File: config.mk
export PLATFORM = asap7
export DESIGN_NAME = bwd_ctrl
export DESIGN_NICKNAME = d
export VERILOG_FILES = /design/src/rtl/bwd_ctrl.sv
export SDC_FILE = /design/constraint.sdc
export NUM_CORES = 1
export LEC_CHECK = 0
export BUFFER_PORTS_ARGS = -buffer_cell BUFx2_ASAP7_75t_R
export CAP_MARGIN = 15
export CORE_UTILIZATION = 46
export CORNER = TC
export DETAILED_ROUTE_END_ITERATION = 8
export HOLD_SLACK_MARGIN = 3.0
export PLACE_DENSITY = 0.82
export SETUP_SLACK_MARGIN = 5.0
export SKIP_LAST_GASP = 1
export SYNTH_ARGS = -nofsm -noshare
export SYNTH_HDL_FRONTEND = slang
export SYNTH_SLANG_ARGS = --single-unit
export TNS_END_PERCENT = 5
File: constraint.sdc
# times in ps, capacitances in fF
create_clock -name CLK -period 240 [get_ports CLK]
set_input_delay 72 -clock CLK [delete_from_list [all_inputs] [get_ports CLK]]
set_output_delay 72 -clock CLK [all_outputs]
set_load 2 [all_outputs]
File: src/rtl/bwd_ctrl.sv
// bwd_ctrl: sequences one backward pass of the gradient engine.
// Clears the engine, feeds NUM_UNKNOWNS initial guesses, collects results.
//
// Ports:
//   CLK, RESET           clock, asynchronous active-high reset
//   START                request one pass (honoured only in IDLE)
//   IN_VALID/READY/DATA  initial-guess stream (valid/ready handshake)
//   ENG_SCALER           registered scalar driven into the engine
//   ENG_CLEAR            engine accumulator clear (CLEAR state or RESET)
//   ENG_RESULT           engine accumulated result
//   OUT_VALID/DATA/INDEX gradient stream, no backpressure
//   BUSY, DONE           pass in progress / one-cycle completion pulse
//   STALL_CNT            only with BWD_CTRL_STALL_CNT_EN: FEED cycles
//                        spent waiting on IN_VALID, saturating at 0xFFFF
//
// Optional feature macro: BWD_CTRL_STALL_CNT_EN

module bwd_ctrl #(
    parameter int NUM_UNKNOWNS = 2,
    parameter int NUM_NONLIN   = 1,
    parameter int BIT_WIDTH    = 32,
    parameter int EXTRA_BITS   = 2,
    parameter int PIPE_LAT     = NUM_UNKNOWNS + NUM_NONLIN,
    localparam int W  = BIT_WIDTH + EXTRA_BITS,
    localparam int IW = (NUM_UNKNOWNS > 1) ? $clog2(NUM_UNKNOWNS) : 1
) (
    input  logic          CLK,
    input  logic          RESET,
    input  logic          START,
    input  logic          IN_VALID,
    output logic          IN_READY,
    input  logic [W-1:0]  IN_DATA,
    output logic [W-1:0]  ENG_SCALER,
    output logic          ENG_CLEAR,
    input  logic [W-1:0]  ENG_RESULT,
    output logic          OUT_VALID,
    output logic [W-1:0]  OUT_DATA,
    output logic [IW-1:0] OUT_INDEX,
    output logic          BUSY,
`ifdef BWD_CTRL_STALL_CNT_EN
    output logic          DONE,
    output logic [15:0]   STALL_CNT
`else
    output logic          DONE
`endif
);

    // Counters must be able to hold NUM_UNKNOWNS itself.
    localparam int CW = $clog2(NUM_UNKNOWNS + 1);
    localparam logic [CW-1:0] NU    = CW'(NUM_UNKNOWNS);
    localparam logic [CW-1:0] NU_M1 = CW'(NUM_UNKNOWNS - 1);
    localparam logic [CW-1:0] ONE   = CW'(1);

    if (EXTRA_BITS != 0 && EXTRA_BITS != 2) begin : g_bad_extra
        $error("bwd_ctrl: EXTRA_BITS must be 0 or 2");
    end
    if (PIPE_LAT < 1) begin : g_bad_lat
        $error("bwd_ctrl: PIPE_LAT must be at least 1");
    end
    if (NUM_UNKNOWNS < 1) begin : g_bad_nu
        $error("bwd_ctrl: NUM_UNKNOWNS must be at least 1");
    end

    typedef enum logic [2:0] {
        S_IDLE,
        S_CLEAR,
        S_FEED,
        S_DRAIN,
        S_DONE
    } state_e;

    state_e state_q, state_d;

    logic [CW-1:0]       feed_cnt_q, feed_cnt_d;
    logic [CW-1:0]       out_cnt_q, out_cnt_d;
    logic [W-1:0]        scaler_q, scaler_d;
    logic [PIPE_LAT-1:0] tok_q, tok_d;
    logic [PIPE_LAT:0]   tok_sh;

    logic in_rdy;
    logic eng_clr;
    logic busy;
    logic done;
    logic hs;
    logic tok_out;
    logic last_in;
    logic last_out;

    assign hs       = IN_VALID & in_rdy;
    assign tok_out  = tok_q[PIPE_LAT-1];
    assign last_in  = hs && (feed_cnt_q == NU_M1);
    assign last_out = tok_out && (out_cnt_q == NU_M1);

    // ---------------- FSM: state register ----------------
    always_ff @(posedge CLK or posedge RESET) begin
        if (RESET) begin
            state_q <= S_IDLE;
        end else begin
            state_q <= state_d;
        end
    end

    // ---------------- FSM: next state ----------------
    // FEED leaves on the edge that accepts the last beat, so with
    // PIPE_LAT=1 the final result still lands in DRAIN.
    always_comb begin
        state_d = state_q;
        unique case (state_q)
            S_IDLE:  if (START) state_d = S_CLEAR;
            S_CLEAR: state_d = S_FEED;
            S_FEED:  if (last_in) state_d = S_DRAIN;
            S_DRAIN: if (last_out) state_d = S_DONE;
            S_DONE:  state_d = S_IDLE;
            default: state_d = S_IDLE;
        endcase
    end

    // ---------------- FSM: outputs ----------------
    always_comb begin
        in_rdy  = 1'b0;
        eng_clr = 1'b0;
        busy    = 1'b1;
        done    = 1'b0;
        unique case (state_q)
            S_IDLE:  busy = 1'b0;
            S_CLEAR: eng_clr = 1'b1;
            S_FEED:  in_rdy = (feed_cnt_q < NU);
            S_DRAIN: busy = 1'b1;
            S_DONE:  done = 1'b1;
            default: busy = 1'b0;
        endcase
    end

    // ---------------- datapath next state ----------------
    always_comb begin
        feed_cnt_d = feed_cnt_q;
        out_cnt_d  = out_cnt_q;
        scaler_d   = scaler_q;
        if (state_q == S_CLEAR || state_q == S_DONE) begin
            feed_cnt_d = '0;
            out_cnt_d  = '0;
        end else begin
            if (hs) begin
                feed_cnt_d = feed_cnt_q + ONE;
            end
            if (tok_out) begin
                out_cnt_d = out_cnt_q + ONE;
            end
        end
        if (hs) begin
            scaler_d = IN_DATA;
        end
    end

    // One token per accepted beat marks when its result is due.
    always_comb begin
        tok_sh = {tok_q, hs};
        tok_d  = tok_sh[PIPE_LAT-1:0];
    end

    always_ff @(posedge CLK or posedge RESET) begin
        if (RESET) begin
            feed_cnt_q <= '0;
            out_cnt_q  <= '0;
            scaler_q   <= '0;
            tok_q      <= '0;
        end else begin
            feed_cnt_q <= feed_cnt_d;
            out_cnt_q  <= out_cnt_d;
            scaler_q   <= scaler_d;
            tok_q      <= tok_d;
        end
    end

`ifdef BWD_CTRL_STALL_CNT_EN
    logic [15:0] stall_q, stall_d;

    always_comb begin
        stall_d = stall_q;
        if (state_q == S_CLEAR) begin
            stall_d = '0;
        end else if (in_rdy && !IN_VALID && stall_q != 16'hFFFF) begin
            stall_d = stall_q + 16'd1;
        end
    end

    always_ff @(posedge CLK or posedge RESET) begin
        if (RESET) begin
            stall_q <= '0;
        end else begin
            stall_q <= stall_d;
        end
    end

    assign STALL_CNT = stall_q;
`endif

    // ---------------- outputs ----------------
    // Result fields are gated so they read zero outside a valid beat.
    assign IN_READY   = in_rdy;
    assign ENG_CLEAR  = eng_clr | RESET;
    assign ENG_SCALER = scaler_q;
    assign OUT_VALID  = tok_out;
    assign OUT_DATA   = tok_out ? ENG_RESULT : '0;
    assign OUT_INDEX  = tok_out ? out_cnt_q[IW-1:0] : '0;
    assign BUSY       = busy;
    assign DONE       = done;

endmodule

Word-level counts from Yosys, hierarchy flattened:

Cells that the tools add are included.

* flip-flop bits (word level): 44
* input bits: 72
* logic and storage cells: 41
* output and inout port bits: 74

* equality and inequality tests: 9
* add/subtract/negate cells: 2
* mux-type cells: 14
* reduce and logical (&&, ||, !) cells: 8
* $lt $le $gt $ge: 1
* bitwise logic cells: 2

Operators by type and width (number)
* 34-bit 2-to-1 mux: 1
* 3-bit one-hot mux with 4 select lines: 1
* 3-bit 2-to-1 mux: 3
* 2-bit 2-to-1 mux: 4
* 3-bit by 2-bit equality test with 1-bit output, second input constant: 2
* 2-bit inequality test, second input constant: 3
* 1-bit 2-to-1 mux: 5
* 2-bit by 1-bit adder with 2-bit output, second input constant: 2
* 2-bit by 1-bit equality test with 1-bit output, second input constant: 2
* 2-bit nonzero test: 2
* 4-bit OR reduction: 1
* 3-bit by 1-bit equality test with 1-bit output, second input constant: 1
* 3-bit equality test, second input constant: 1
* 3-bit zero test: 1
* 3-bit AND reduction: 1
* 1-bit logical AND: 2
* 2-bit < comparator, second input constant: 1
* 1-bit bitwise AND: 1
* 1-bit logical OR: 1
* 1-bit OR: 1

Depth between registers and ports, before layout:

Gate-level depths: netlist of the first run.

* depth in word-level cells: 6
* gate-level depth with buffers: 7
* mapped depth without buffers: 4

Worst setup path before layout of the first run:

No wires, ideal clock.

* kind: reg2out
* start: reg tok_q[2]
* end: out OUT_DATA[10]
* buffers on the path: 1
* slack: 3.3 ps
* cell stages (with the launch flop): 4
* data arrival time: 164.7 ps
* data required time: 168.0 ps
* path through: DFFASRHQNx1 -> INVx1 -> BUFx2 -> AND2x2

* cells in the longest elaborated chain, start to end: 1

Ends and longest elaborated chain
* start, declared: line 77 `logic [PIPE_LAT-1:0] tok_q, tok_d;`
* start signal, assigned: line 171 `tok_q <= tok_d;`
* 34-bit 2-to-1 mux: line 204 `assign OUT_DATA = tok_out ? ENG_RESULT : '0;`
* end, declared: line 37 `output logic [W-1:0] OUT_DATA,`

Every way passes these cells.

Worst setup path after layout of the first run:

* start: reg state_q[1]
* end: out ENG_CLEAR

* cells in the longest elaborated chain, start to end: 3

Ends and longest elaborated chain
* start, declared: line 72 `state_e state_q, state_d;`
* start signal, assigned: line 99 `state_q <= state_d;`
* 3-bit by 1-bit equality test with 1-bit output: line 124 `unique case (state_q)`
* 1-bit 2-to-1 mux: line 124
* 1-bit OR: line 201 `assign ENG_CLEAR = eng_clr | RESET;`
* end, declared: line 34 `output logic ENG_CLEAR,`

Every way passes these cells.

==> results.cfg, run 1 <==
[run_status]
status = finished with violations
violations = negative setup slack

[pwr]
combPwrFrac_pct = 45.8
vdd_drop_max_uv = 3940
power.internal_uw = 561
p_seq_share_pct = 43.9
p_leak_nw = 45.4
swShare_pct = 33.2
p_clk_share_pct = 10.3
p_sw_uw = 279
power_density_nw_per_um2 = 17100

[layout]
fin_cells = 505
nFillCells = 406
multi_input_area_um2 = 12.9
seqCellArea_um2 = 16.7
insertedDiodeCount = 0
area_growth_pct = 48.7
drive_above_1_share_pct = 65.7
fin_area_um2 = 49.2
num-nets-final = 516

[detailed_routing]
drt_iter0_drc = 31
ant_nets = 0
drc = 0
via_count = 2762
firstDrtPassIters = 3
finalWirelength_um = 782
routedWlPerCell_um = 1.55
avgViaCountPerCell = 5.47

[grt]
grt_pass1_wl_um = 1240
grt_pass1_vias = 2689
grt_use_total_pct = 8.68
grt.overflow.total = 0
grt_max_degree = 36

[synth]
synth_area_leaders = DFFASRHQNx1 (50%), OA21x2 (11%), AND2x2 (9.8%)
synth_top_area_share_pct = 50.5
synth_top_flop_cell = DFFASRHQNx1
ys_warn_count = 1
yosysMostFrequentCell = DFFASRHQNx1
synthTopCellsByCount = DFFASRHQNx1 (44), INVx1 (43), AND2x2 (37), OA21x2 (35), OR2x2 (34)
postSynthRegisterBits = 44
yosysTopAreaCell = DFFASRHQNx1
ys_seq_area_share_pct = 50.5
async_reset_ff_share_pct = 100
syn_area_um2 = 33.1
syn_inst = 236
synth_cell_type_count = 24
syn_avg_cell_area_um2 = 0.140

[placed_design]
placedCellCount = 489
dpl.hpwl_um = 637
gp_congestion = 0.536
placedInstanceArea_um2 = 47.6
io_buffers = 145

[cts]
cts_tree = built
clockBufferDepth = 2
root_buffer = BUFx2
clock-sinks = 44
path_clk_slew_ps = 35
cts_made_buffers = 5
clock_latency_ps = 53
htreeDepth = 2

[sta]
setup_viol = 75
finalHoldViolCount = 0
min_period_over_period_pct = 123
hold_slack_ps = 28.4
grt_setup_unrepaired = yes
setup_ws_ps = -56.0
timing.fmax_mhz = 3380
clock-skew-final_ps = 4.42
fin_tns_setup_ps = -2227
relSlewSlack_pct = 73.7
finalCriticalPeriod_ps = 296
worstMarginPinSlew_ps = 84.0
drv_slew = 0

[setup_path]
worstPathMaxFanout = 5
cp-end-kind = output port
critPathKind = register to output port
reg2regPathDepth = 9
rr_endpoint = feed_cnt_q[0]$_DFFE_PP0P_
required_ps = 168
worstPathArrival_ps = 224
rrSetupSlack_ps = -38
r2r_start = state_q[1]$_DFFE_PP0P_
critPathLaunchType = register

[floorplan]
pin_count = 146
placement_rows = 31
fp.dieH_um = 10.5
die_w_um = 10.5
core_um2 = 70.5
start_util_pct = 46.9
dieArea_um2 = 110

[flow_run]
maxCapViolCount = 0

[min_path]
worstHoldPathType = input port to asynchronous set/reset pin
## cells in the final DEF, fill, tap and decap left out
cell and instances:
AND2x2 36, AND2x4 1, AND3x1 3, AND4x1 2, AND5x1 1, AO21x1 4
AO32x1 1, AOI21x1 1, BUFx10 1, BUFx12f 1, BUFx2 146, BUFx3 24
BUFx6f 4, DFFASRHQNx1 44, INVx1 41, INVx2 2, INVx3 1, INVx5 1
NAND2x1 3, NAND2x2 1, NOR2x1 2, OA21x2 35, OAI21x1 1, OAI22x1 1
OR2x2 34, OR3x1 3, OR5x1 1, TIEHIx1 44, XNOR2x2 2, XOR2x2 2
## power groups by stage
stage / clock, mW / combinational [mW] / sequential [mW]
CTS: 0.0885 / 0.388 / 0.370
floorplan: 0 / 0.243 / 0.371
detailed placement: 0 / 0.376 / 0.379
global route: 0.0945 / 0.404 / 0.374
global placement: 0 / 0.372 / 0.377
finish: 0.0868 / 0.384 / 0.369
## registers in the layout, indices dropped and copies added, names as in the netlist
register    flops
state_q         3
ENG_SCALER     34
feed_cnt_q      2
tok_q           3
out_cnt_q       2
## cell families (layout without fill, tap and decap cells)
logic type / after synthesis / after routing / synth area share, %
other cells: 1 / 44 / 0.132
flops: 44 / 44 / 50.5
simple gates: 87 / 87 / 23.5
compound gates: 43 / 43 / 13.4
xor+xnor: 4 / 4 / 1.94
buf+inv: 57 / 221 / 10.6
## per-stage QoR
step           setup slack, ps  power (mW)  utilization (%)
3_3_place_gp             -5.42       0.749             67.5
6_report                 -56.0       0.840             69.7
2_1_floorplan             9.24       0.614                -
5_1_grt                  -64.9       0.872             69.7
4_1_cts                  -56.1       0.846             69.5
3_5_place_dp             -8.14       0.755             67.5
## repair_timing
item | in CTS | in global routing
gates resized for setup | 5 | 2
setup buffers | 10 | 0
gates cloned | 0 | 0
pin swaps | 3 | 2
setup endpoints to repair | 74 | 90
hold buffers | 0 | 0
## final cells by class
type	count	share of cell area (%)
tie	44	3.91
clock inverter	1	0.148
tap	62	3.68
sequential	44	33.9
inverter	44	4.09
timing repair buffer	171	27.3
multi-input combinational	134	26.2
clock buffer	5	0.741
## how the worst max path moves through the flow
stage / startpoint / to / depth (start not counted)
finish: state_q[1]$_DFFE_PP0P_ / ENG_CLEAR / 4
global route: state_q[1]$_DFFE_PP0P_ / ENG_CLEAR / 4
CTS: state_q[1]$_DFFE_PP0P_ / ENG_CLEAR / 4
detailed placement: IN_VALID / ENG_SCALER[21]$_DFFE_PP0P_ / 6
global placement: IN_VALID / ENG_SCALER[21]$_DFFE_PP0P_ / 6
floorplan: state_q[1]$_DFFE_PP0P_ / BUSY / 3
## metal layers
metal | vias up | wire (µm) | global-route usage [%]
M7 | - | 0 | 0
M6 | 0 | 0 | 0
M5 | 0 | 30 | 2.49
M4 | 42 | 136 | 5.88
M3 | 206 | 337 | 16.3
M2 | 1433 | 278 | 18.2
M1 | 1081 | - | -
## critical path: stages (launching register included)
cell and delay (ps):
DFFASRHQNx1 83, BUFx3 31, AND2x4 19, AO21x1 19, BUFx3 19
(Power assumes the default switching activity.)
==> run 2: changes to the inputs <==
- PLACE_DENSITY: 0.82 -> 0.85
==> results.cfg, run 2 (synthesis gave the netlist of run 1 again) <==
[run_status]
status = finished with violations
violations = negative setup slack

[cts]
root_buffer = BUFx2
cts_tree = built
cts_made_buffers = 5
clockBufferDepth = 2
htreeDepth = 2
clock-sinks = 44
path_clk_slew_ps = 41
hold_buffers = 0
clock_latency_ps = 56

[layout]
multi_input_area_um2 = 13.0
largest_register_ffs = 34
seqCellArea_um2 = 16.7
drive_above_1_share_pct = 66.4
nFillCells = 404
layout_common_cells = BUFx2 (146), DFFASRHQNx1 (44), TIEHIx1 (44), INVx1 (40)
final_util_pct = 70.6
fin_cells = 508
final_common_cell = BUFx2
insertedDiodeCount = 0
num-nets-final = 517
area_growth_pct = 50.6

[flow_run]
maxCapViolCount = 0

[sta]
min_period_over_period_pct = 121
finalCriticalPeriod_ps = 292
setup_viol = 74
grt_setup_unrepaired = yes
setup_ws_ps = -51.5
worstMarginPinSlew_ps = 70.2
drv_slew = 0
relSlewSlack_pct = 78.1
clock-skew-final_ps = 6.43
finalHoldViolCount = 0
timing.fmax_mhz = 3430

[pwr]
vdd_drop_max_uv = 4090
combPwrFrac_pct = 44.7
power.internal_uw = 583
p_leak_nw = 46.4
swShare_pct = 33.4
power_density_nw_per_um2 = 17600
p_sw_uw = 292
p_clk_share_pct = 12.9
p_seq_share_pct = 42.4

[detailed_routing]
finalWirelength_um = 807
drc = 0
wl_m2_um = 278
ant_nets = 0
wl_m3_um = 355
routedWlPerCell_um = 1.59
route.m4.wl_um = 135
via_count = 2784
avgViaCountPerCell = 5.48
firstDrtPassIters = 3
drt_iter0_drc = 27

[placed_design]
dpl.hpwl_um = 664
io_buffers = 145
gp_congestion = 0.544
placedCellCount = 493

[setup_path]
critPathKind = register to output port
slowest_delay_ps = 68
cp-end-kind = output port
rrSetupSlack_ps = -25
required_ps = 168
critPathLaunchType = register
path_common_cell = BUFx6f
worstPathArrival_ps = 220
reg2regPathDepth = 6
slowest_stage = DFFASRHQNx1
worstPathMaxFanout = 7
crit_chain = BUFx6f, NAND2x2, XNOR2x2, BUFx6f

[min_path]
worstHoldPathType = input port to asynchronous set/reset pin

[grt]
grt.overflow.total = 0
grt_pass1_wl_um = 1270
grt_use_total_pct = 8.95
grt_max_degree = 36
grt_pass1_vias = 2745

[floorplan]
pin_count = 146
dieArea_um2 = 110
die_w_um = 10.5
start_util_pct = 46.9
placement_rows = 31
fp.dieH_um = 10.5
core_um2 = 70.5
-- run 2: power by group through the flow --
stage / combinational, mW / clock [mW] / sequential (mW)
final: 0.391 / 0.113 / 0.371
after global routing: 0.411 / 0.121 / 0.376
after CTS: 0.394 / 0.115 / 0.372
after detailed placement: 0.378 / 0 / 0.380
after global placement: 0.375 / 0 / 0.377
after floorplan: 0.243 / 0 / 0.371
-- run 2: routing by layer --
layer  GRT usage (%)  up-vias  share of wire, %
M7                 0        -                 0
M4              5.69       42                17
M3              17.1      230                44
M1                 -     1085                 -
M5              3.17        0               4.7
M6                 0        0                 0
M2              18.2     1427                34
-- run 2: path summary, 6_finish.rpt --
check | from | to
worst max-delay path | state_q[1]$_DFFE_PP0P_ | BUSY
worst min-delay path | RESET | state_q[1]$_DFFE_PP0P_
worst max register to register | state_q[0]$_DFFE_PP0P_ | ENG_SCALER[23]$_DFFE_PP0P_
worst min register to register | tok_q[0]$_DFF_PP0_ | tok_q[1]$_DFF_PP0_
max in group asynchronous | RESET | ENG_SCALER[16]$_DFFE_PP0P_
min in group CLK | tok_q[0]$_DFF_PP0_ | tok_q[1]$_DFF_PP0_
-- run 2: layout make-up --
cell class,count,share of cell area [%]
repair buffers,172,27.4
clock inverters,2,0.351
inverters,44,4.07
clock buffers,6,1.08
multi-input cells,134,26.1
well taps,62,3.63
tie cells,44,3.87
flip-flops and latches,44,33.5
-- run 2: critical path: cells and delay by family, from the launching register on --
kind                   cells  cell delay, ps
AND/OR/NAND/NOR            1              14
flip-flops                 1              68
buffers and inverters      2              43
XOR/XNOR                   1              38
-- run 2: metrics by stage --
step | setup slack, ps | hold WS, ps | cell area [µm²] | total power [mW] | TNS (ps)
after global routing | -61.8 | 20.2 | 49.8 | 0.908 | -2994
final | -51.5 | 22.8 | 49.8 | 0.875 | -2397
after floorplan | 9.24 | 46.6 | 34.9 | 0.614 | 0
after CTS | -53.0 | 22.0 | 49.3 | 0.880 | -2393
after detailed placement | -2.03 | 46.9 | 47.9 | 0.758 | -11.7
after global placement | -0.787 | 46.8 | 47.9 | 0.753 | -4.12
-- run 2: what timing repair did --
action	CTS	global route
pin swaps	1	1
setup buffers	5	1
gates resized for setup	6	8
cloned	0	1
setup endpoints to repair	75	107
==> run 3: changes to the inputs <==
- CORE_UTILIZATION: 46 -> 35
- PLACE_DENSITY: 0.85 -> 0.69
- REMOVE_ABC_BUFFERS: default -> 1
- clock period: 240 -> 355 ps (I/O delays scaled with it)
==> results.cfg, run 3 (synthesis gave the netlist of run 1 again) <==
[run_status]
status = finished clean

[placed_design]
dpl.hpwl_um = 634
placedInstanceArea_um2 = 46.6
gp_congestion = 0.530
io_buffers = 145

[sta]
min_period_over_period_pct = 99.2
worstMarginPinSlew_ps = 201
hold_slack_ps = 41.1
grt_setup_unrepaired = yes
setup_viol = 0
relSlewSlack_pct = 37.1
finalHoldViolCount = 0
drv_slew = 0
clock-skew-final_ps = 5.12
timing.fmax_mhz = 2840
finalCriticalPeriod_ps = 352

[grt]
grt_max_degree = 45
grt.overflow.total = 0
grt_pass1_wl_um = 1230
grt_use_total_pct = 6.87
grt_pass1_vias = 2646

[layout]
insertedDiodeCount = 0
layout_common_cells = BUFx2 (151), DFFASRHQNx1 (44), TIEHIx1 (44), INVx1 (42), AND2x2 (37)
largest_register_ffs = 34
fin_area_um2 = 47.5
area_growth_pct = 43.6
final_util_pct = 52.0
nFillCells = 515
drive_above_1_share_pct = 64.1
num-nets-final = 497
final_common_cell = BUFx2

[pwr]
p_clk_share_pct = 13.2
p_seq_share_pct = 43.4
p_leak_nw = 40.6
swShare_pct = 32.6
p_sw_uw = 188
power_density_nw_per_um2 = 12100
power.internal_uw = 387
vdd_drop_max_uv = 2810
total_power_uw = 574
combPwrFrac_pct = 43.4

[detailed_routing]
ant_nets = 0
finalWirelength_um = 770
via_count = 2604
drc = 0
drt_iter0_drc = 36
avgViaCountPerCell = 5.25
firstDrtPassIters = 2
routedWlPerCell_um = 1.55

[setup_path]
worstPathArrival_ps = 246
critPathLaunchType = register
critPathKind = register to output port
worstPathMaxFanout = 11
cp-end-kind = output port
required_ps = 249

[cts]
cts_made_buffers = 5
path_clk_slew_ps = 37
clock_latency_ps = 54
clock-sinks = 44
clockBufferDepth = 2
root_buffer = BUFx2
hold_buffers = 0
cts_tree = built
htreeDepth = 2

[min_path]
worstHoldPathType = register to register

[floorplan]
start_util_pct = 36.2
fp.dieH_um = 11.7
die_w_um = 11.7
dieArea_um2 = 137
placement_rows = 35
pin_count = 146
core_um2 = 91.3

[flow_run]
maxCapViolCount = 0
run 3: changes by cell type in the layout (fill, tap and decap cells not counted), sizes merged:
cell  delta
BUF     -19
INV      -1
run 3: cell type report:
type	count	area, µm²	share of cell area [%]
sequential	44	16.7	35.1
multi-input combinational	134	12.8	27.0
timing repair buffer	152	11.3	23.8
tap	70	2.04	4.30
inverter	44	2.00	4.21
tie	44	1.92	4.05
clock buffer	7	0.642	1.35
clock inverter	1	0.0729	0.154
run 3: metal layers:
metal / GRT usage, % / wire (µm) / vias up
M7: 0 / 0 / -
M5: 2.01 / 33 / 0
M2: 15.1 / 299 / 1327
M1: - / - / 1045
M4: 5.06 / 139 / 39
M6: 0 / 0 / 0
M3: 12.0 / 299 / 193
run 3: power groups by stage:
stage	clock network (mW)	registers (mW)	logic (mW)
floorplan	0	0.255	0.156
global placement	0	0.254	0.251
detailed placement	0	0.255	0.252
CTS	0.0771	0.250	0.253
global route	0.0810	0.253	0.263
finish	0.0756	0.249	0.249
run 3: path summary, 6_finish.rpt:
kind / startpoint / to / slack (ps) / depth (start not counted)
min: tok_q[0]$_DFF_PP0_ / tok_q[1]$_DFF_PP0_ / 41 / 1
max: state_q[2]$_DFFE_PP0P_ / ENG_CLEAR / 3 / 3
max reg2reg: state_q[2]$_DFFE_PP0P_ / ENG_SCALER[7]$_DFFE_PP0P_ / 60 / 4
max in group asynchronous: RESET / ENG_SCALER[7]$_DFFE_PP0P_ / 217 / 2
min in group asynchronous: RESET / feed_cnt_q[0]$_DFFE_PP0P_ / 85 / 2
min reg2reg: tok_q[0]$_DFF_PP0_ / tok_q[1]$_DFF_PP0_ / 41 / 1
run 3: worst max-delay path: stages, from the launching register on:
cell         delay (ps)
DFFASRHQNx1         106
AND2x2               42
AO21x1               21
BUFx2                21
run 3: timing repair:
action                     4_1_cts  5_1_grt
setup endpoints to repair       37       36
setup buffers                    1        1
gates resized for setup          0        0
run 3: stage by stage:
stage	instances	TNS [ps]	worst slack, ps
6_report	496	0	2.96
5_1_grt	496	-6.61	-6.61
4_1_cts	495	0	1.49
3_5_place_dp	486	0	40.8
3_3_place_gp	486	0	45.0
2_1_floorplan	266	0	33.4
